This design was run with modified .lib files in place of the original ASAP7 PDK's. Gate delays, capacitances and power were changed (see the excerpt below), so these are not the results of the original ASAP7. The PDK's .lef, .gds and wire RC files are unchanged.

### src/rtl/vend_pkg.sv
// Shared types and constants for the vending credit controller.
// Holds the controller state encoding and the coin denominations in cents.
package vend_pkg;

    typedef enum logic [1:0] {
        IDLE,
        COLLECT,
        VEND,
        CHANGE
    } state_t;

    localparam int unsigned NICKEL_CENTS  = 5;
    localparam int unsigned DIME_CENTS    = 10;
    localparam int unsigned QUARTER_CENTS = 25;

endpackage

### src/rtl/change_dispenser.sv
// Change dispenser: loads an amount in cents on start and pays it back as one
// registered change pulse per cycle until the amount is exhausted.
// Build option: DIME_CHANGE_EN pays 10-cent pulses while 10 or more remains;
// without it only nickel pulses are produced and change_dime is tied to 0.
//
// Ports:
//   clk, rst_n     clock, asynchronous active-low reset
//   start          load 'load' and begin paying (first pulse next cycle)
//   load           amount to pay back, multiple of 5, non-zero
//   change_nickel  registered pulse, 5 cents paid this cycle
//   change_dime    registered pulse, 10 cents paid this cycle
//   step           cents paid by the pulse currently shown (0 when idle)
//   done           the pulse currently shown is the last one
module change_dispenser
    import vend_pkg::*;
#(
    parameter int unsigned CREDIT_W = 8
) (
    input  logic                clk,
    input  logic                rst_n,
    input  logic                start,
    input  logic [CREDIT_W-1:0] load,
    output logic                change_nickel,
    output logic                change_dime,
    output logic [CREDIT_W-1:0] step,
    output logic                done
);

    localparam logic [CREDIT_W-1:0] NICKEL_AMT = CREDIT_W'(NICKEL_CENTS);
    localparam logic [CREDIT_W-1:0] DIME_AMT   = CREDIT_W'(DIME_CENTS);

    // Amount still owed, including the pulse currently on the outputs.
    logic [CREDIT_W-1:0] remain;
    logic [CREDIT_W-1:0] remain_next;
    logic                use_dime;

    always_comb begin
        step        = change_dime ? DIME_AMT : (change_nickel ? NICKEL_AMT : '0);
        done        = (change_nickel || change_dime) && (remain == step);
        remain_next = start ? load : remain - step;
    end

`ifdef DIME_CHANGE_EN
    assign use_dime = (remain_next >= DIME_AMT);

    always_ff @(posedge clk or negedge rst_n) begin
        if (!rst_n) begin
            change_dime <= 1'b0;
        end else begin
            change_dime <= (remain_next != '0) && use_dime;
        end
    end
`else
    assign use_dime    = 1'b0;
    assign change_dime = 1'b0;
`endif

    always_ff @(posedge clk or negedge rst_n) begin
        if (!rst_n) begin
            remain        <= '0;
            change_nickel <= 1'b0;
        end else begin
            remain        <= remain_next;
            change_nickel <= (remain_next != '0) && !use_dime;
        end
    end

endmodule

### src/rtl/vend_credit_fsm.sv
// Vending credit controller: accumulates coin credit, pulses vend once the
// price is reached and returns excess (or the whole credit on cancel) through
// the change dispenser. All outputs are registered.
// Build option: DIME_CHANGE_EN enables 10-cent change pulses.
//
// Ports:
//   clk, rst_n            clock, asynchronous active-low reset
//   coin_stb              coin lines are meaningful this cycle
//   nickel, dime, quarter coin lines (5, 10, 25 cents)
//   coin_valid            exactly one coin line is high
//   cancel                refund request (honoured only in COLLECT)
//   credit                current credit in cents
//   vend                  one-cycle dispense pulse
//   change_nickel         one pulse per 5 cents returned
//   change_dime           one pulse per 10 cents returned (DIME_CHANGE_EN only)
//   coin_reject           the strobed coin was returned
//   busy                  high in VEND and CHANGE
module vend_credit_fsm
    import vend_pkg::*;
#(
    parameter int unsigned PRICE      = 65,
    parameter int unsigned CREDIT_W   = 8,
    parameter int unsigned MAX_CREDIT = 95
) (
    input  logic                clk,
    input  logic                rst_n,
    input  logic                coin_stb,
    input  logic                nickel,
    input  logic                dime,
    input  logic                quarter,
    input  logic                coin_valid,
    input  logic                cancel,
    output logic [CREDIT_W-1:0] credit,
    output logic                vend,
    output logic                change_nickel,
    output logic                change_dime,
    output logic                coin_reject,
    output logic                busy
);

    localparam logic [CREDIT_W-1:0] PRICE_C = CREDIT_W'(PRICE);
    localparam logic [CREDIT_W:0]   PRICE_W = (CREDIT_W+1)'(PRICE);
    localparam logic [CREDIT_W:0]   MAX_W   = (CREDIT_W+1)'(MAX_CREDIT);

    state_t              state;
    logic [CREDIT_W-1:0] value;
    logic [CREDIT_W:0]   sum;    // one spare bit so the overflow test cannot wrap
    logic                accept;
    logic                start;
    logic [CREDIT_W-1:0] load;
    logic [CREDIT_W-1:0] chg_step;
    logic                chg_done;

    always_comb begin
        if (quarter) begin
            value = CREDIT_W'(QUARTER_CENTS);
        end else if (dime) begin
            value = CREDIT_W'(DIME_CENTS);
        end else if (nickel) begin
            value = CREDIT_W'(NICKEL_CENTS);
        end else begin
            value = '0;
        end
        sum    = {1'b0, credit} + {1'b0, value};
        // Cancel wins over a coin in the same cycle.
        accept = coin_stb && coin_valid && !cancel && (value != '0) &&
                 ((state == IDLE) || (state == COLLECT)) && (sum <= MAX_W);
        start  = ((state == VEND) && (credit > PRICE_C)) || ((state == COLLECT) && cancel);
        load   = (state == VEND) ? credit - PRICE_C : credit;
    end

    change_dispenser #(
        .CREDIT_W (CREDIT_W)
    ) u_change_dispenser (
        .clk           (clk),
        .rst_n         (rst_n),
        .start         (start),
        .load          (load),
        .change_nickel (change_nickel),
        .change_dime   (change_dime),
        .step          (chg_step),
        .done          (chg_done)
    );

    always_ff @(posedge clk or negedge rst_n) begin
        if (!rst_n) begin
            state       <= IDLE;
            credit      <= '0;
            vend        <= 1'b0;
            coin_reject <= 1'b0;
            busy        <= 1'b0;
        end else begin
            vend        <= 1'b0;
            coin_reject <= coin_stb && !accept;
            unique case (state)
                IDLE, COLLECT: begin
                    if (accept) begin
                        credit <= sum[CREDIT_W-1:0];
                        if (sum >= PRICE_W) begin
                            state <= VEND;
                            vend  <= 1'b1;
                            busy  <= 1'b1;
                        end else begin
                            state <= COLLECT;
                        end
                    end else if ((state == COLLECT) && cancel) begin
                        state <= CHANGE;
                        busy  <= 1'b1;
                    end
                end
                VEND: begin
                    credit <= credit - PRICE_C;
                    state  <= start ? CHANGE : IDLE;
                    busy   <= start;
                end
                CHANGE: begin
                    // Credit shows the amount still owed, including the current pulse.
                    credit <= credit - chg_step;
                    if (chg_done) begin
                        state <= IDLE;
                        busy  <= 1'b0;
                    end
                end
                default: begin
                    state <= IDLE;
                    busy  <= 1'b0;
                end
            endcase
        end
    end

endmodule

### config.mk
export PLATFORM = asap7
export DESIGN_NAME = vend_credit_fsm
export DESIGN_NICKNAME = d
export VERILOG_FILES = /design/src/rtl/vend_pkg.sv /design/src/rtl/change_dispenser.sv /design/src/rtl/vend_credit_fsm.sv
export SDC_FILE = /design/constraint.sdc
export NUM_CORES = 1
export LEC_CHECK = 0
export BC_NLDM_LIB_FILES = /design/modified/asap7sc7p5t_AO_RVT_FF_nldm_211120.lib /design/modified/asap7sc7p5t_INVBUF_RVT_FF_nldm_220122.lib /design/modified/asap7sc7p5t_OA_RVT_FF_nldm_211120.lib /design/modified/asap7sc7p5t_SIMPLE_RVT_FF_nldm_211120.lib /design/modified/asap7sc7p5t_SEQ_RVT_FF_nldm_220123.lib
export BUFFER_PORTS_ARGS = -buffer_cell BUFx2_ASAP7_75t_R
export CAP_MARGIN = 20
export CORE_MARGIN = 1.2
export CORE_UTILIZATION = 60
export CORNER = BC
export CTS_CLUSTER_DIAMETER = 5
export DETAILED_ROUTE_END_ITERATION = 8
export PLACE_DENSITY = 0.85
export SYNTH_ARGS = -nofsm -noshare
export SYNTH_HDL_FRONTEND = slang
export SYNTH_HIERARCHICAL = 1
export SYNTH_MINIMUM_KEEP_SIZE = 0
export SYNTH_SLANG_ARGS = --single-unit
### constraint.sdc
# times in ps, capacitances in fF
create_clock -name clk -period 410 [get_ports clk]
set_input_delay 20.5 -clock clk [delete_from_list [all_inputs] [get_ports clk]]
set_output_delay 20.5 -clock clk [all_outputs]
set_load 1 [all_outputs]
### asap7_excerpts/config.mk
# Excerpt of asap7/config.mk
# A value set with ?= is a default, which the design's own settings replace.
export DONT_USE_CELLS          = *x1p*_ASAP7* *xp*_ASAP7*
export DONT_USE_CELLS          += SDF* ICG*
export IO_PLACER_H             ?= M4
export IO_PLACER_V             ?= M5
export PLACE_DENSITY ?= 0.60
export MIN_ROUTING_LAYER       ?= M2
export MIN_CLK_ROUTING_LAYER   ?= M4
export MAX_ROUTING_LAYER       ?= M7
### asap7_excerpts/tech.lef
# Excerpt of asap7/lef/asap7_tech_1x_201209.lef
LAYER M1
  TYPE ROUTING ;
  DIRECTION VERTICAL ;
  PITCH 0.036 ;
  WIDTH 0.018 ;
END M1
LAYER M2
  TYPE ROUTING ;
  DIRECTION HORIZONTAL ;
  WIDTH 0.018 ;
  PITCH 0.045 0.036 ;
END M2
LAYER M3
  TYPE ROUTING ;
  DIRECTION VERTICAL ;
  PITCH 0.036 ;
  WIDTH 0.018 ;
END M3
LAYER M4
  TYPE ROUTING ;
  DIRECTION HORIZONTAL ;
  PITCH 0.048 ;
  WIDTH 0.024 ;
END M4
LAYER M5
  TYPE ROUTING ;
  DIRECTION VERTICAL ;
  PITCH 0.048 ;
  WIDTH 0.024 ;
END M5
LAYER M6
  TYPE ROUTING ;
  DIRECTION HORIZONTAL ;
  PITCH 0.064 ;
  WIDTH 0.032 ;
END M6
LAYER M7
  TYPE ROUTING ;
  DIRECTION VERTICAL ;
  PITCH 0.064 ;
  WIDTH 0.032 ;
  TYPE ROUTING ;
  DIRECTION VERTICAL ;
END M7
# Excerpt of asap7/lef/asap7sc7p5t_28_R_1x_220121a.lef
SITE asap7sc7p5t
  CLASS CORE ;
  SIZE 0.054 BY 0.270 ;
END asap7sc7p5t
### asap7_excerpts/setRC.tcl
# Excerpt of asap7/setRC.tcl
# Resistance in kohm and capacitance in fF, per um of wire. Final timing uses extracted values instead.
set_layer_rc -layer M2 -resistance 4.62311E-02 -capacitance 1.84542E-01
set_layer_rc -layer M3 -resistance 3.63251E-02 -capacitance 1.53955E-01
set_layer_rc -layer M4 -resistance 2.03083E-02 -capacitance 1.89434E-01
set_layer_rc -layer M5 -resistance 1.93005E-02 -capacitance 1.71593E-01
set_layer_rc -layer M6 -resistance 1.18619E-02 -capacitance 1.76146E-01
set_layer_rc -layer M7 -resistance 1.25311E-02 -capacitance 1.47030E-01
set_wire_rc -signal -resistance 3.23151E-02 -capacitance 1.73323E-01
set_wire_rc -clock -resistance 5.13971E-02 -capacitance 1.44549E-01
### asap7_excerpts/modified/cells.lib
/* modified .lib (not the original values) */
/* An excerpt, not the whole library; the values are the modified ones that the flow read. Cells:
   for some kinds of gate, the type with the most total area after synthesis of run 1. It also
   covers part of the worst setup path after synthesis of run 1. Delay tables are given for some
   arcs of that path, cut to the rows and columns near its slews and loads. Where several tables fit
   an arc's edges, the slowest sets its delay; tables that set no delay on this path are left out.
   The other tables are samples, cut to their first index points. Units and nominal conditions, the
   same in each file, are given once. Other cells, attributes and tables are omitted. */
/* /design/modified/asap7sc7p5t_AO_RVT_FF_nldm_211120.lib (modified) */
library (asap7sc7p5t_AO_RVT_FF_nldm_211120) {
  delay_model : table_lookup;
  capacitive_load_unit (1,ff);
  leakage_power_unit : "1pW";
  time_unit : "1ps";
  voltage_unit : "1V";
  nom_voltage : 0.77;
  lu_table_template (delay_template_7x7_x1) {
    variable_1 : input_net_transition;
    variable_2 : total_output_net_capacitance;
  }
  power_lut_template (power_template_7x7_x1) {
    variable_1 : input_transition_time;
    variable_2 : total_output_net_capacitance;
  }
  cell (AO21x1_ASAP7_75t_R) {
    area : 0.08748;
    leakage_power () {
      value : 198.477;
    }
    pin (Y) {
      direction : output;
      function : "(A1 * A2) + (B)";
      timing () {
        related_pin : "B";
        timing_sense : positive_unate;
        timing_type : combinational;
        when : "(!A1 * A2)";
        cell_fall (delay_template_7x7_x1) {
          index_1 ("5, 10, 20");
          index_2 ("0.72, 1.44");
          values ( \
            "16.0349, 18.3707", \
            "17.2277, 19.5654", \
            "19.4626, 21.8234" \
          );
        }
      }
      internal_power () {
        related_pin : "B";
        when : "(!A1 * !A2)";
        rise_power (power_template_7x7_x1) {
          index_1 ("5, 10, 20");
          index_2 ("0.72, 1.44");
          values ( \
            "0.164423, 0.172158", \
            "0.156528, 0.162893", \
            "0.151906, 0.157675" \
          );
        }
      }
    }
    pin (A1) {
      direction : input;
      capacitance : 0.514607;
    }
    pin (A2) {
      direction : input;
      capacitance : 0.526364;
    }
    pin (B) {
      direction : input;
      capacitance : 0.526604;
    }
  }
}
/* /design/modified/asap7sc7p5t_INVBUF_RVT_FF_nldm_220122.lib (modified) */
library (asap7sc7p5t_INVBUF_RVT_FF_nldm_211120) {
  lu_table_template (delay_template_7x7_x1) {
    variable_1 : input_net_transition;
    variable_2 : total_output_net_capacitance;
  }
  cell (BUFx2_ASAP7_75t_R) {
    area : 0.0729;
    leakage_power () {
      value : 168.738;
    }
    pin (Y) {
      direction : output;
      function : "A";
      timing () {
        related_pin : "A";
        timing_sense : positive_unate;
        timing_type : combinational;
        cell_fall (delay_template_7x7_x1) {
          index_1 ("10, 20, 40");
          index_2 ("1.44, 2.88, 5.76");
          values ( \
            "13.3794, 15.3481, 18.7179", \
            "16.1612, 18.1377, 21.5098", \
            "20.3927, 22.4843, 25.9714" \
          );
        }
      }
    }
    pin (A) {
      direction : input;
      capacitance : 0.640517;
    }
  }
  cell (INVx1_ASAP7_75t_R) {
    area : 0.04374;
    leakage_power () {
      value : 49.9028;
    }
    pin (Y) {
      direction : output;
      function : "!A";
    }
    pin (A) {
      direction : input;
      capacitance : 0.711065;
    }
  }
  cell (INVx2_ASAP7_75t_R) {
    area : 0.05832;
    pin (Y) {
      direction : output;
      function : "!A";
      timing () {
        related_pin : "A";
        timing_sense : negative_unate;
        timing_type : combinational;
        cell_fall (delay_template_7x7_x1) {
          index_1 ("20, 40");
          index_2 ("1.44, 2.88, 5.76, 11.52");
          values ( \
            "8.15229, 11.421, 16.4152, 24.3719", \
            "10.2309, 14.6482, 21.3166, 31.302" \
          );
        }
      }
    }
    pin (A) {
      direction : input;
      capacitance : 1.37327;
    }
  }
}
/* /design/modified/asap7sc7p5t_OA_RVT_FF_nldm_211120.lib (modified) */
library (asap7sc7p5t_OA_RVT_FF_nldm_211120) {
  lu_table_template (delay_template_7x7_x1) {
    variable_1 : input_net_transition;
    variable_2 : total_output_net_capacitance;
  }
  cell (OA211x2_ASAP7_75t_R) {
    area : 0.11664;
    pin (Y) {
      direction : output;
      function : "(A1 * B * C) + (A2 * B * C)";
      timing () {
        related_pin : "B";
        timing_sense : positive_unate;
        timing_type : combinational;
        when : "(A1 * A2 * C)";
        cell_fall (delay_template_7x7_x1) {
          index_1 ("5, 10, 20");
          index_2 ("1.44, 2.88, 5.76");
          values ( \
            "24.8038, 27.5963, 32.0322", \
            "26.3399, 29.1292, 33.5753", \
            "29.3737, 32.167, 36.6149" \
          );
        }
      }
    }
    pin (A1) {
      direction : input;
      capacitance : 0.449168;
    }
    pin (A2) {
      direction : input;
      capacitance : 0.473448;
    }
    pin (B) {
      direction : input;
      capacitance : 0.362724;
    }
    pin (C) {
      direction : input;
      capacitance : 0.371227;
    }
  }
  cell (OA21x2_ASAP7_75t_R) {
    area : 0.10206;
    leakage_power () {
      value : 255.729;
    }
    pin (Y) {
      direction : output;
      function : "(A1 * B) + (A2 * B)";
    }
    pin (A1) {
      direction : input;
      capacitance : 0.513236;
    }
    pin (A2) {
      direction : input;
      capacitance : 0.538247;
    }
    pin (B) {
      direction : input;
      capacitance : 0.528146;
    }
  }
}
/* /design/modified/asap7sc7p5t_SIMPLE_RVT_FF_nldm_211120.lib (modified) */
library (asap7sc7p5t_SIMPLE_RVT_FF_nldm_250407) {
  lu_table_template (delay_template_7x7) {
    variable_1 : input_net_transition;
    variable_2 : total_output_net_capacitance;
  }
  power_lut_template (power_template_7x7) {
    variable_1 : input_transition_time;
    variable_2 : total_output_net_capacitance;
  }
  cell (AND2x2_ASAP7_75t_R) {
    area : 0.08748;
    cell_leakage_power : 206.54;
    leakage_power () {
      value : 206.54;
    }
    pin (Y) {
      direction : output;
      function : "(A * B)";
      timing () {
        related_pin : "B";
        timing_sense : positive_unate;
        timing_type : combinational;
        cell_fall (delay_template_7x7) {
          index_1 ("5, 10");
          index_2 ("1.44, 2.88");
          values ( \
            "13.9294, 16.1726", \
            "15.5715, 17.8149" \
          );
        }
      }
    }
    pin (A) {
      direction : input;
      capacitance : 0.52594;
    }
    pin (B) {
      direction : input;
      capacitance : 0.53662;
    }
  }
  cell (FAx1_ASAP7_75t_R) {
    area : 0.20412;
    cell_leakage_power : 266.137;
    leakage_power () {
      value : 266.137;
    }
    pin (CON) {
      direction : output;
      function : "(!A * !B) + (!A * !CI) + (!B * !CI)";
      timing () {
        related_pin : "CI";
        timing_sense : negative_unate;
        timing_type : combinational;
        when : "(!A * B)";
        cell_rise (delay_template_7x7) {
          index_1 ("5, 10, 20, 40");
          index_2 ("0.72, 1.44, 2.88");
          values ( \
            "13.3401, 17.1834, 24.6789", \
            "14.7512, 18.6194, 26.1688", \
            "17.8021, 21.653, 29.2101", \
            "22.8072, 27.4899, 35.4965" \
          );
        }
      }
    }
    pin (SN) {
      direction : output;
      function : "(A * B * !CI) + (A * !B * CI) + (!A * B * CI) + (!A * !B * !CI)";
    }
    pin (A) {
      direction : input;
      capacitance : 2.41107;
    }
    pin (B) {
      direction : input;
      capacitance : 2.64554;
    }
    pin (CI) {
      direction : input;
      capacitance : 1.94852;
    }
  }
  cell (NAND2x1_ASAP7_75t_R) {
    area : 0.08748;
    cell_leakage_power : 112.455;
    leakage_power () {
      value : 112.455;
    }
    pin (Y) {
      direction : output;
      function : "(!A) + (!B)";
      timing () {
        related_pin : "A";
        timing_sense : negative_unate;
        timing_type : combinational;
        cell_rise (delay_template_7x7) {
          index_1 ("5, 10");
          index_2 ("0.72, 1.44, 2.88");
          values ( \
            "6.04885, 7.61062, 10.6465", \
            "7.3273, 8.8984, 11.9549" \
          );
        }
      }
    }
    pin (A) {
      direction : input;
      capacitance : 0.992662;
    }
    pin (B) {
      direction : input;
      capacitance : 0.994106;
    }
  }
  cell (NOR2x1_ASAP7_75t_R) {
    area : 0.08748;
    cell_leakage_power : 75.2316;
    leakage_power () {
      value : 75.2316;
    }
    pin (Y) {
      direction : output;
      function : "(!A * !B)";
      timing () {
        related_pin : "A";
        timing_sense : negative_unate;
        timing_type : combinational;
        cell_rise (delay_template_7x7) {
          index_1 ("5, 10, 20");
          index_2 ("0.72, 1.44");
          values ( \
            "7.00172, 8.95111", \
            "8.25938, 10.271", \
            "9.87965, 12.278" \
          );
        }
      }
    }
    pin (A) {
      direction : input;
      capacitance : 0.904235;
    }
    pin (B) {
      direction : input;
      capacitance : 0.916478;
    }
  }
  cell (OR2x2_ASAP7_75t_R) {
    area : 0.08748;
    pin (Y) {
      direction : output;
      function : "(A) + (B)";
      timing () {
        related_pin : "B";
        timing_sense : positive_unate;
        timing_type : combinational;
        cell_fall (delay_template_7x7) {
          index_1 ("10, 20, 40");
          index_2 ("1.44, 2.88");
          values ( \
            "14.704, 16.7389", \
            "17.2183, 19.2417", \
            "21.0453, 23.1426" \
          );
        }
      }
    }
    pin (A) {
      direction : input;
      capacitance : 0.602825;
    }
    pin (B) {
      direction : input;
      capacitance : 0.600644;
    }
  }
  cell (OR3x1_ASAP7_75t_R) {
    area : 0.08748;
    cell_leakage_power : 105.57;
    leakage_power () {
      value : 105.57;
    }
    pin (Y) {
      direction : output;
      function : "(A) + (B) + (C)";
    }
    pin (A) {
      direction : input;
      capacitance : 0.68638;
    }
    pin (B) {
      direction : input;
      capacitance : 0.643846;
    }
    pin (C) {
      direction : input;
      capacitance : 0.678581;
    }
  }
  cell (TIEHIx1_ASAP7_75t_R) {
    area : 0.04374;
    cell_leakage_power : 1.05511;
    leakage_power () {
      value : 1.05511;
    }
    pin (H) {
      direction : output;
      function : "1";
    }
  }
  cell (XNOR2x2_ASAP7_75t_R) {
    area : 0.16038;
    cell_leakage_power : 361.214;
    leakage_power () {
      value : 361.214;
    }
    pin (Y) {
      direction : output;
      function : "(A * B) + (!A * !B)";
      timing () {
        related_pin : "A";
        timing_sense : non_unate;
        timing_type : combinational;
        cell_rise (delay_template_7x7) {
          index_1 ("5, 10, 20");
          index_2 ("1.44, 2.88");
          values ( \
            "22.6015, 25.0729", \
            "23.8609, 26.3382", \
            "26.0651, 28.5393" \
          );
        }
      }
      internal_power () {
        related_pin : "B";
        rise_power (power_template_7x7) {
          index_1 ("5, 10, 20");
          index_2 ("1.44, 2.88");
          values ( \
            "1.2172, 1.23641", \
            "1.20557, 1.22363", \
            "1.19852, 1.21694" \
          );
        }
      }
    }
    pin (A) {
      direction : input;
      capacitance : 0.887437;
    }
    pin (B) {
      direction : input;
      capacitance : 0.831759;
    }
  }
}
/* /design/modified/asap7sc7p5t_SEQ_RVT_FF_nldm_220123.lib (modified) */
library (asap7sc7p5t_SEQ_RVT_FF_nldm_220123) {
  lu_table_template (delay_template_7x7) {
    variable_1 : input_net_transition;
    variable_2 : total_output_net_capacitance;
  }
  power_lut_template (passive_power_template_7x1) {
    variable_1 : input_transition_time;
  }
  cell (DFFASRHQNx1_ASAP7_75t_R) {
    area : 0.37908;
    leakage_power () {
      value : 284.1;
    }
    pin (QN) {
      direction : output;
      function : "IQN";
      timing () {
        related_pin : "CLK";
        timing_sense : non_unate;
        timing_type : rising_edge;
        cell_rise (delay_template_7x7) {
          index_1 ("5, 10, 20");
          index_2 ("2.88, 5.76, 11.52");
          values ( \
            "38.8965, 47.0261, 60.855", \
            "40.1801, 48.3079, 62.1679", \
            "42.4545, 50.5849, 64.4397" \
          );
        }
      }
    }
    pin (CLK) {
      direction : input;
      capacitance : 0.508184;
      internal_power () {
        when : "(!D * !RESETN * !SETN * !QN)";
        rise_power (passive_power_template_7x1) {
          index_1 ("5, 10, 20");
          values ( \
            "0.478335, 0.471414, 0.46471" \
          );
        }
      }
    }
    pin (D) {
      direction : input;
      capacitance : 0.629663;
    }
    pin (RESETN) {
      direction : input;
      capacitance : 0.810938;
    }
    pin (SETN) {
      direction : input;
      capacitance : 1.1761;
    }
    ff (IQN,IQNN) {
      clear : "!SETN";
      clocked_on : "CLK";
      next_state : "!D";
      preset : "!RESETN";
    }
  }
}
The following results are with the modified .lib, not the original.
# --- The excerpt's cells in the synthesized netlist of run 1 ---
synth_cells_by_type:
  columns: ["cell_type", "n", "total_area_um2"]
  rows:
  - ["DFFASRHQNx1", 22, 8.340]
  - ["XNOR2x2", 18, 2.887]
  - ["AO21x1", 29, 2.537]
  - ["OA21x2", 20, 2.041]
  - ["FAx1", 7, 1.429]
  - ["AND2x2", 14, 1.225]
  - ["INVx1", 26, 1.137]
  - ["BUFx2", 13, 0.948]
  - ["NAND2x1", 10, 0.875]
  - ["OA211x2", 6, 0.700]
  - ["OR3x1", 8, 0.700]
  - ["OR2x2", 6, 0.525]
  - ["NOR2x1", 5, 0.437]
  - ["INVx2", 3, 0.175]
  - ["TIEHIx1", 2, 0.087]
  - ["other types (23)", 64, 7.742]
  - ["total", 253, 31.784]

# --- Cell delays on the worst setup path before layout of run 1 ---
# Ideal clock, no wire load.
synth_path_start:
  kind: "register to register"
  launch_clk_at_ps: 0.0
synth_arcs:
  columns: ["cell_type", "pins", "edges", "in_slew_ps", "fanout", "load_fF", "arc_delay_ps", "t_out_ps"]
  rows:
  - ["DFFASRHQNx1", "CLK -> QN", "rise -> rise", 0.0, 6, 4.43, 42.0, 42.0]
  - ["INVx2", "A -> Y", "rise -> fall", 30.5, 9, 5.75, 19.0, 61.0]
  - ["BUFx2", "A -> Y", "fall -> fall", 23.8, 2, 1.43, 17.0, 77.9]
  - ["AND2x2", "B -> Y", "fall -> fall", 6.7, 1, 1.95, 15.3, 93.2]
  - ["FAx1", "CI -> CON", "fall -> rise", 8.5, 1, 0.71, 14.3, 107.5]
  - ["INVx1", "A -> Y", "rise -> fall", 26.7, 1, 1.95, 14.8, 122.3]
  - ["FAx1", "CI -> CON", "fall -> rise", 18.2, 1, 0.71, 17.2, 139.5]
  - ["INVx1", "A -> Y", "rise -> fall", 27.1, 1, 1.95, 14.9, 154.4]
  - ["FAx1", "CI -> CON", "fall -> rise", 18.3, 1, 0.71, 17.2, 171.7]
  - ["INVx1", "A -> Y", "rise -> fall", 29.6, 1, 1.95, 15.4, 187.1]
  - ["FAx1", "CI -> CON", "fall -> rise", 18.9, 1, 0.71, 17.4, 204.5]
  - ["INVx1", "A -> Y", "rise -> fall", 26.6, 1, 1.95, 14.8, 219.3]
  - ["FAx1", "CI -> CON", "fall -> rise", 18.2, 1, 0.71, 17.2, 236.5]
  - ["INVx1", "A -> Y", "rise -> fall", 29.2, 1, 1.95, 15.3, 251.8]
  - ["FAx1", "CI -> CON", "fall -> rise", 18.8, 1, 0.83, 18.0, 269.8]
  - ["FAx1", "CON -> SN", "rise -> fall", 29.7, 1, 0.60, 11.7, 281.5]
  - ["OR2x2", "B -> Y", "fall -> fall", 23.6, 1, 0.36, 16.4, 297.9]
  - ["OA211x2", "B -> Y", "fall -> fall", 4.7, 1, 0.53, 22.9, 320.8]
  - ["AO21x1", "B -> Y", "fall -> fall", 8.7, 1, 0.53, 16.3, 337.1]
  - ["AO21x1", "B -> Y", "fall -> fall", 6.8, 1, 0.52, 15.8, 352.9]
  - ["OA21x2", "B -> Y", "fall -> fall", 7.0, 1, 0.63, 11.6, 364.5]
synth_path_end:
  arrival_ps: 364.5
  t_required_ps: 405.6
  setup_slack_ps: 41.0

The following results are with the modified .lib, not the original.
==> flow_metrics.env, run 1 <==
export IMPL_num_io_pins=21
export IMPL_slowest_stage="DFFASRHQNx1"
export IMPL_mostFrequentLayoutCell="AO21x1"
export IMPL_grt_max_degree=23
export IMPL_slew_headroom=0.7604
export IMPL_crit_type="reg -> reg"
export IMPL_power_share_sequential=0.251
export IMPL_vias_per_cell=6.944
export IMPL_antenna_cells=0
export IMPL_grt_setup_unrepaired="no"
export IMPL_clk_latency_ps=34
export IMPL_path_cells="INVx2 -> AND2x2 -> FAx1 -> INVx1 -> FAx1 -> INVx1 -> FAx1 -> INVx1 -> FAx1 -> INVx1 -> FAx1 -> INVx1 -> FAx1 -> OR2x2 -> OA211x2 -> AO21x1 -> AO21x1 -> OA21x2"
export IMPL_cp_end_kind="flop"
export IMPL_synthDistinctLibCells=38
export IMPL_ys_seq_elements=22
export IMPL_slew_violations=0
export IMPL_p_leak_uw=0.03911
export IMPL_hold_violations=0
export IMPL_vias=2361
export IMPL_ys_seq_area_frac=0.2624
export IMPL_synthArstFlopShare=1.000
export IMPL_final_area_um2=34.82
export IMPL_cts_made_buffers=3
export IMPL_grt_ovfl_total=0
export IMPL_placementRows=26
export IMPL_cp_num_buf_inv=6
export IMPL_fin_nets=304
export IMPL_cts_root_buffer="BUFx2"
export IMPL_swShare=0.3564
export IMPL_grt_pass1_vias=2075
export IMPL_post_cts_setup_buffers=0
export IMPL_clk_path_buf_depth=2
export IMPL_pwr_share_comb=0.708
export IMPL_synthCells=253
export IMPL_powerDensity_nw_per_um2=31010
export IMPL_yosysWarnings=33
export IMPL_final_cell_mix="AO21x1 (29), INVx1 (26), BUFx2 (24), DFFASRHQNx1 (22), TIEHIx1 (22)"
export IMPL_syn_to_final_growth_pct=9.543
export IMPL_grt_usage=0.08406
export IMPL_die_h_um=9.678
export IMPL_syn_avg_cell_area_um2=0.1256
export IMPL_pwr_share_clk=0.041
export IMPL_ant_nets=0
export IMPL_crit_family="adder cells"
export IMPL_dieArea_um2=93.66
export IMPL_vdd_ir_drop_max_v=0.004961
export IMPL_setup_viol=0
export IMPL_critPathMaxFanout=6
export IMPL_drv_cap=0
export IMPL_cts_sink_count=22
export IMPL_wire_per_inst_um=1.776
export IMPL_fin_crit_ps=362.7
export IMPL_dpl_cell_area_um2=34.38
export IMPL_hpwl_um=465.5
export IMPL_switchingPower_uw=384.9
export IMPL_grt_pass1_wl_um=977
export IMPL_cp_num_cells=18
export IMPL_required_ps=443
export IMPL_cpPeakStageDelay_ps=49
export IMPL_power_internal_uw=694.9
export IMPL_drive_gt1_frac=0.3854
export IMPL_htree_levels=1
export IMPL_setup_tns_ps=0
export IMPL_routed_wl_um=604
export IMPL_drt_iter0_markers=52
export IMPL_start_kind="flop"
export IMPL_drt_pass1_iterations=4
export IMPL_io_buffers=19
export IMPL_status="finished, final reports clean"
export IMPL_synth_ff_type="DFFASRHQNx1"
export IMPL_clock_skew_ps=3.130
export IMPL_core_area_um2=50.80
export IMPL_cts_tree="built"
export IMPL_netlist_area_um2=31.78
export IMPL_die_w_um=9.678
export IMPL_reg2reg_depth=18
export IMPL_clkTransAtPathRegs_ps=28
export IMPL_worst_pin_slew_ps=76.68
export IMPL_crit_top_cell="FAx1"
export IMPL_initial_core_util=0.6257
export IMPL_crit_arrival_ps=396
export IMPL_drc=0
export IMPL_fmax_ghz=2.757
export IMPL_min_path_type="in -> async"
export IMPL_period_share=0.8847
export IMPL_place_gp_congestion=0.5475
-- final timing paths --
kind,startpoint,end,slack (ps)
worst max-delay path,u_change_dispenser/change_nickel$_DFF_PN0_,credit[6]$_DFFE_PN0P_,47
worst min-delay path,rst_n,state[0]$_DFFE_PN0P_,4
worst max register to register,u_change_dispenser/change_nickel$_DFF_PN0_,credit[6]$_DFFE_PN0P_,47
worst min register to register,busy$_DFFE_PN0P_,busy$_DFFE_PN0P_,46
max in group asynchronous,rst_n,credit[7]$_DFFE_PN0P_,390
min in group clk,coin_stb,coin_reject$_DFF_PN0_,9
-- logic make-up after synthesis --
| group | synth area share |
|---|---|
| AOI/OAI and AO/OA | 0.2468 |
| xor gates and xnor gates | 0.1225 |
| adders and majority gates | 0.04908 |
| and+or+nand+nor | 0.2147 |
| DFF | 0.2624 |
| other | 0.004128 |
| buffers and inverters | 0.1005 |
-- per-stage QoR --
step,util,total power [uW],setup WS [ps],std cells,hold slack (ps)
floorplan,-,980.2,41.02,279,6.301
global placement,0.6768,1028,53.59,334,33.06
detailed placement,0.6768,1034,48.74,334,32.82
CTS,0.6854,1076,46.80,340,5.343
global route,0.6854,1115,31.97,340,5.271
finish,0.6854,1080,47.29,340,3.623
-- what timing repair did --
action,CTS,global route
gates resized for setup,0,0
hold buffers,2,0
hold endpoints to repair,23,0
endpoints found under the setup margin,0,0
-- final cells by class --
cell class	instances	area [um^2]
clock buffers	3	0.2187
clock inverters	1	0.07290
fillers	266	15.98
inverters	29	1.312
multi-input cells	178	20.12
flip-flops and latches	22	8.340
well taps	52	1.516
tie cells	29	1.268
repair buffers	26	1.968
-- registers in the layout, summed over array words and instances (netlist names) --
name and count:
u_change_dispenser/change_nickel 1, state 2, coin_reject 1, credit 8, vend 1, u_change_dispenser/remain 8
busy 1
-- power groups by stage --
stage	combinational, uW	sequential, uW	clock (uW)
final	764	272	44.3
after global routing	793	275	46.2
after CTS	762	271	43.5
after detailed placement	759	275	0
after global placement	753	274	0
after floorplan	726	254	0
-- Yosys cell counts, types with 7 or more instances --
master,instances,area share
FAx1,7,0.045
XNOR2x2,18,0.091
AND3x1,12,0.033
BUFx2,13,0.030
AND2x2,14,0.039
NAND2x1,10,0.028
INVx1,26,0.036
AO21x1,29,0.080
OR3x1,8,0.022
OA21x2,20,0.064
DFFASRHQNx1,22,0.26
-- metal layers --
metal | GRT usage | part of all wire | routed length [um] | up-vias
M3 | 0.1636 | 0.50 | 302 | 169
M5 | 0.02235 | 0.026 | 16 | 0
M6 | 0 | 0 | 0 | 0
M4 | 0.01834 | 0.12 | 74 | 16
M1 | - | - | - | 873
M7 | 0 | 0 | 0 | -
M2 | 0.2037 | 0.35 | 211 | 1303
Note: power is estimated with default switching activity, not from simulation.
==> run 2, diff against run 1 <==
--- a/config.mk
+++ b/config.mk
@@ -8,11 +8,12 @@
 export BC_NLDM_LIB_FILES = /design/modified/asap7sc7p5t_AO_RVT_FF_nldm_211120.lib /design/modified/asap7sc7p5t_INVBUF_RVT_FF_nldm_220122.lib /design/modified/asap7sc7p5t_OA_RVT_FF_nldm_211120.lib /design/modified/asap7sc7p5t_SIMPLE_RVT_FF_nldm_211120.lib /design/modified/asap7sc7p5t_SEQ_RVT_FF_nldm_220123.lib
 export BUFFER_PORTS_ARGS = -buffer_cell BUFx2_ASAP7_75t_R
 export CAP_MARGIN = 20
-export CORE_MARGIN = 1.2
+export CORE_MARGIN = 1
 export CORE_UTILIZATION = 60
 export CORNER = BC
 export CTS_CLUSTER_DIAMETER = 5
 export DETAILED_ROUTE_END_ITERATION = 8
+export GPL_TIMING_DRIVEN = 0
 export PLACE_DENSITY = 0.85
 export SYNTH_ARGS = -nofsm -noshare
 export SYNTH_HDL_FRONTEND = slang
The following results are with the modified .lib, not the original.
==> run 2 against run 1 <==
Worst hold slack better by 1.1 ps. Critical path depth rose by 1. Via count is 2.0% higher. Sequential power fell by 5%. Clock power increased by 26%. Combinational power up 7.1%. Cell count grew 5.3%. Final area rose by 4.9%. Fmax shrank 7.4%. Clock skew fell by 0.11 ps. Count of clock-buffer cells in the layout up 1.
==> flow_metrics.env, run 2 (same netlist as run 1, synthesis figures left out) <==
export IMPL_wire_per_inst_um=1.743
export IMPL_pre_cts_slack_ps=11.70
export IMPL_routed_wl_um=624
export IMPL_required_ps=442
export IMPL_vdd_ir_drop_max_v=0.006063
export IMPL_clk_path_buf_depth=2
export IMPL_fin_nets=322
export IMPL_grt_setup_unrepaired="no"
export IMPL_drv_cap=0
export IMPL_worst_pin_slew_ps=69.17
export IMPL_slew_headroom=0.7838
export IMPL_grt_pass1_wl_um=1026
export IMPL_htree_levels=1
export IMPL_final_util=0.7193
export IMPL_min_path_type="in -> async"
export IMPL_place_gp_congestion=0.5556
export IMPL_clkTransAtPathRegs_ps=27
export IMPL_grt_ovfl_total=0
export IMPL_cp_startpoint="u_change_dispenser/change_nickel$_DFF_PN0_"
export IMPL_hold_violations=0
export IMPL_drt_iter0_markers=57
export IMPL_die_h_um=9.278
export IMPL_crit_type="reg -> reg"
export IMPL_final_cell_mix="BUFx2 (37), AO21x1 (29), INVx1 (26), DFFASRHQNx1 (22), TIEHIx1 (22)"
export IMPL_syn_to_final_growth_pct=14.96
export IMPL_die_w_um=9.278
export IMPL_cp_end_kind="flop"
export IMPL_cts_made_buffers=3
export IMPL_grt_pass1_vias=2202
export IMPL_clk_latency_ps=32
export IMPL_fin_crit_ps=391.8
export IMPL_dp_cells=350
export IMPL_clock_skew_ps=3.022
export IMPL_antenna_cells=0
export IMPL_grt_max_degree=23
export IMPL_period_share=0.9556
export IMPL_grt_usage=0.09122
export IMPL_cts_tree="built"
export IMPL_rrSetupSlack_ps=18
export IMPL_mostFrequentLayoutCell="BUFx2"
export IMPL_start_kind="flop"
export IMPL_status="finished, final reports clean"
export IMPL_cts_root_buffer="BUFx2"
export IMPL_cp_num_cells=19
export IMPL_core_area_um2=50.80
export IMPL_drc=0
export IMPL_drt_pass1_iterations=4
export IMPL_initial_core_util=0.6257
export IMPL_cp_num_buf_inv=7
export IMPL_crit_top_cell="FAx1"
export IMPL_critPathMaxFanout=9
export IMPL_setup_tns_ps=0
export IMPL_crit_arrival_ps=424
export IMPL_vias=2408
export IMPL_num_io_pins=21
export IMPL_crit_family="adder cells"
export IMPL_powerDensity_nw_per_um2=31000
export IMPL_cpPeakStageDelay_ps=44
export IMPL_setup_viol=0
export IMPL_path_cells="INVx2 -> BUFx2 -> AND2x2 -> FAx1 -> INVx1 -> FAx1 -> INVx1 -> FAx1 -> INVx1 -> FAx1 -> INVx1 -> FAx1 -> INVx1 -> FAx1 -> OR2x2 -> OA211x2 -> AO21x1 -> AO21x1 -> OA21x2"
export IMPL_holdWs_ps=4.769
export IMPL_slew_violations=0
export IMPL_p_leak_uw=0.04254
export IMPL_hpwl_um=498.3
export IMPL_vias_per_cell=6.726
export IMPL_largestRegisters="credit x8, u_change_dispenser/remain x8, state x2"
export IMPL_placementRows=26
export IMPL_cts_sink_count=22
export IMPL_drive_gt1_frac=0.4216
export IMPL_slowest_stage="DFFASRHQNx1"
export IMPL_fin_cells=358
export IMPL_r2r_start="u_change_dispenser/change_nickel$_DFF_PN0_"
export IMPL_reg2reg_depth=19
export IMPL_ant_nets=0
export IMPL_fmax_ghz=2.552
export IMPL_cts_resized=0
export IMPL_io_buffers=19
export IMPL_dieArea_um2=86.08
export IMPL_worstReg2RegEnd="credit[6]$_DFFE_PN0P_"
export IMPL_endpoint="credit[6]$_DFFE_PN0P_"
export IMPL_setup_ws_ps=18.22
## run 2: cell types whose count changed in the layout (fill, tap and decap cells not counted), sizes merged
| cell | previous run | this run |
|---|---|---|
| BUF | 29 | 48 |
| INV | 30 | 29 |
## run 2: worst register-to-register path: stages (launching register included)
cell and delay (ps):
DFFASRHQNx1 44, INVx2 20, BUFx2 20, AND2x2 16, FAx1 17, INVx1 16, FAx1 19, INVx1 17
FAx1 21, INVx1 17, FAx1 19, INVx1 15, FAx1 19, INVx1 16, FAx1 31, OR2x2 17
OA211x2 23, AO21x1 17, AO21x1 16, OA21x2 12
## run 2: repair_timing
item | in CTS | in global routing
setup buffers | 0 | 2
endpoints found under the setup margin | 0 | 1
hold buffers | 1 | 1
hold endpoints to repair | 22 | 1
## run 2: area by class of cell
| class | count | area [um^2] |
|---|---|---|
| plain buffers | 21 | 1.881 |
| clock buffers | 4 | 0.3937 |
| fillers | 286 | 14.26 |
| inverters | 29 | 1.312 |
| multi-input cells | 178 | 20.12 |
| flip-flops and latches | 22 | 8.340 |
| well taps | 52 | 1.516 |
| tie cells | 29 | 1.268 |
| repair buffers | 23 | 1.706 |
## run 2: report_power, final
group          leakage, uW  internal [uW]  switching (uW)
combinational       0.0381            508             309
clock             0.000548           29.0            26.7
sequential         0.00387            202            56.8
total               0.0425            740             393
## run 2: worst min path at each step
stage	end	from	slack, ps	depth (start not counted)
after floorplan	busy$_DFFE_PN0P_	rst_n	6	0
after global placement	credit[4]$_DFFE_PN0P_	rst_n	32	1
after detailed placement	credit[4]$_DFFE_PN0P_	rst_n	32	1
after CTS	coin_reject$_DFF_PN0_	coin_stb	0.2	2
after global routing	credit[7]$_DFFE_PN0P_	rst_n	5	2
final	credit[7]$_DFFE_PN0P_	rst_n	5	2
## run 2: metal layers
metal  routed length (um)  track usage  vias to the layer above
M1                      -            -                      908
M2                    228       0.2181                     1318
M3                    326       0.1871                      169
M4                     60      0.01983                       13
M5                      9      0.01578                        0
M6                      0            0                        0
M7                      0            0                        -
## run 2: stage by stage
| step | cell area (um^2) | power, uW |
|---|---|---|
| 6_report | 36.54 | 1133 |
| 5_1_grt | 36.54 | 1162 |
| 3_5_place_dp | 35.82 | 1072 |
| 3_3_place_gp | 35.82 | 1062 |
| 4_1_cts | 36.29 | 1126 |
| 2_1_floorplan | 32.92 | 980.2 |
==> run 3, diff against run 2 <==
--- a/config.mk
+++ b/config.mk
@@ -13,7 +13,8 @@
 export CORNER = BC
 export CTS_CLUSTER_DIAMETER = 5
 export DETAILED_ROUTE_END_ITERATION = 8
-export GPL_TIMING_DRIVEN = 0
+export GPL_TIMING_DRIVEN = 1
+export HOLD_SLACK_MARGIN = 10.0
 export PLACE_DENSITY = 0.85
 export SYNTH_ARGS = -nofsm -noshare
 export SYNTH_HDL_FRONTEND = slang
The following results are with the modified .lib, not the original.
==> run 3 against run 2 <==
Clock skew grew 1.1 ps. Via count shrank 3.5%. Sequential power grew 7%. Power shrank 4.1%. Final area shrank 4.1%. Sequential cell count is the same. Register-to-register slack gained 29 ps. Fmax grew 8.1%. Cell count shrank 4.5%. Worst setup slack gained 29 ps. Sequential share of layout area grew 0.97 points. Critical path type unchanged.
==> flow_metrics.env, run 3 (same netlist as run 1, synthesis figures left out) <==
export IMPL_initial_core_util=0.6257
export IMPL_cts_made_buffers=3
export IMPL_clock_skew_ps=4.145
export IMPL_ant_nets=0
export IMPL_swShare=0.3500
export IMPL_critPathMaxFanout=6
export IMPL_powerDensity_nw_per_um2=30980
export IMPL_cts_tree="built"
export IMPL_holdWs_ps=10.63
export IMPL_num_io_pins=21
export IMPL_start_kind="flop"
export IMPL_drive_gt1_frac=0.3897
export IMPL_power_uw=1086
export IMPL_fmax_ghz=2.758
export IMPL_io_buffers=19
export IMPL_vias=2324
export IMPL_dp_cells=333
export IMPL_routed_wl_um=606
export IMPL_clk_latency_ps=33
export IMPL_cts_root_buffer="BUFx2"
export IMPL_place_gp_congestion=0.5565
export IMPL_wl_m4_um=52
export IMPL_fill_cells=307
export IMPL_dieArea_um2=86.08
export IMPL_vdd_ir_drop_max_v=0.005348
export IMPL_pwr_share_comb=0.695
export IMPL_min_path_type="in -> async"
export IMPL_die_h_um=9.278
export IMPL_power_share_sequential=0.254
export IMPL_wl_m2_um=219
export IMPL_grt_max_degree=24
export IMPL_worst_pin_slew_ps=77.81
export IMPL_hpwl_um=463.6
export IMPL_drv_cap=0
export IMPL_fin_crit_ps=362.5
export IMPL_fin_cells=342
export IMPL_antenna_cells=0
export IMPL_status="finished, final reports clean"
export IMPL_crit_arrival_ps=396
export IMPL_fin_nets=306
export IMPL_grt_ovfl_total=0
export IMPL_die_w_um=9.278
export IMPL_core_area_um2=50.80
export IMPL_hold_violations=0
export IMPL_setup_viol=0
export IMPL_grt_setup_unrepaired="no"
export IMPL_post_cts_setup_buffers=0
export IMPL_cp_end_kind="flop"
export IMPL_placementRows=26
export IMPL_grt_pass1_vias=2168
export IMPL_power_internal_uw=705.8
export IMPL_pwr_share_clk=0.051
export IMPL_slew_violations=0
export IMPL_mostFrequentLayoutCell="AO21x1"
export IMPL_vias_per_cell=6.795
export IMPL_slew_headroom=0.7569
export IMPL_clkTransAtPathRegs_ps=27
export IMPL_grt_pass1_wl_um=1006
export IMPL_grt_usage=0.08946
export IMPL_r2r_start="u_change_dispenser/change_nickel$_DFF_PN0_"
export IMPL_setup_tns_ps=0
export IMPL_period_share=0.8843
export IMPL_cts_sink_count=22
export IMPL_largestRegisters="credit x8, u_change_dispenser/remain x8, state x2"
export IMPL_clk_path_buf_depth=2
export IMPL_drt_pass1_iterations=4
export IMPL_switchingPower_uw=380.0
export IMPL_dr_wl_m3_um=322
export IMPL_htree_levels=1
export IMPL_cp_startpoint="u_change_dispenser/change_nickel$_DFF_PN0_"
export IMPL_drt_iter0_markers=50
export IMPL_drc=0
export IMPL_required_ps=443
export IMPL_syn_to_final_growth_pct=10.28
export IMPL_p_leak_uw=0.03945
export IMPL_wire_per_inst_um=1.772
export IMPL_final_cell_mix="AO21x1 (29), BUFx2 (27), INVx1 (26), DFFASRHQNx1 (22), TIEHIx1 (22)"
export IMPL_crit_type="reg -> reg"
-- run 3: area by class of cell --
| class | count | area, um^2 | area share |
|---|---|---|---|
| multi-input combinational | 178 | 20.12 | 0.5740 |
| sequential | 22 | 8.340 | 0.2379 |
| timing repair buffer | 28 | 2.100 | 0.05990 |
| tap | 52 | 1.516 | 0.04326 |
| inverter | 29 | 1.312 | 0.03744 |
| tie | 29 | 1.268 | 0.03619 |
| clock buffer | 4 | 0.3937 | 0.01123 |
-- run 3: stage by stage --
step / instance area (um^2) / utilization / setup WS (ps)
after detailed placement: 34.29 / 0.6751 / 49.07
final: 35.05 / 0.6900 / 47.45
after floorplan: 32.92 / - / 41.02
after global placement: 34.29 / 0.6751 / 52.66
after global routing: 35.05 / 0.6900 / 31.40
after CTS: 35.05 / 0.6900 / 46.86
-- run 3: power by group through the flow --
stage | logic, uW | clock network (uW) | registers (uW)
after global routing | 781 | 57.4 | 280
final | 754 | 55.1 | 276
after floorplan | 726 | 0 | 254
after CTS | 752 | 55.6 | 276
after detailed placement | 749 | 0 | 280
after global placement | 743 | 0 | 278
-- run 3: metal layers --
layer	track usage	part of all wire
M5	0.01677	0.020
M3	0.1925	0.53
M4	0.01794	0.086
M2	0.2033	0.36
M7	0	0
M6	0	0
-- run 3: worst paths after layout --
check,endpoint,slack [ps],cells after the start
min in group clk,coin_reject$_DFF_PN0_,12,3
worst max register to register,credit[6]$_DFFE_PN0P_,47,18
worst min-delay path,credit[2]$_DFFE_PN0P_,11,4
max in group asynchronous,u_change_dispenser/remain[1]$_DFF_PN0_,352,5
worst min register to register,busy$_DFFE_PN0P_,47,2
worst max-delay path,credit[6]$_DFFE_PN0P_,47,18
-- run 3: critical path, cell delays in order, from the launching register on --
cell,delay [ps]
DFFASRHQNx1,49
INVx2,10
AND2x2,17
FAx1,15
INVx1,16
FAx1,19
INVx1,17
FAx1,19
INVx1,16
FAx1,18
INVx1,16
FAx1,18
INVx1,16
FAx1,31
OR2x2,17
OA211x2,23
AO21x1,17
AO21x1,16
OA21x2,12
-- run 3: timing repair --
action | 4_1_cts | 5_1_grt
setup endpoints to repair | 0 | 0
gates resized for setup | 0 | 0
hold endpoints to repair | 23 | 0
hold buffers | 5 | 0
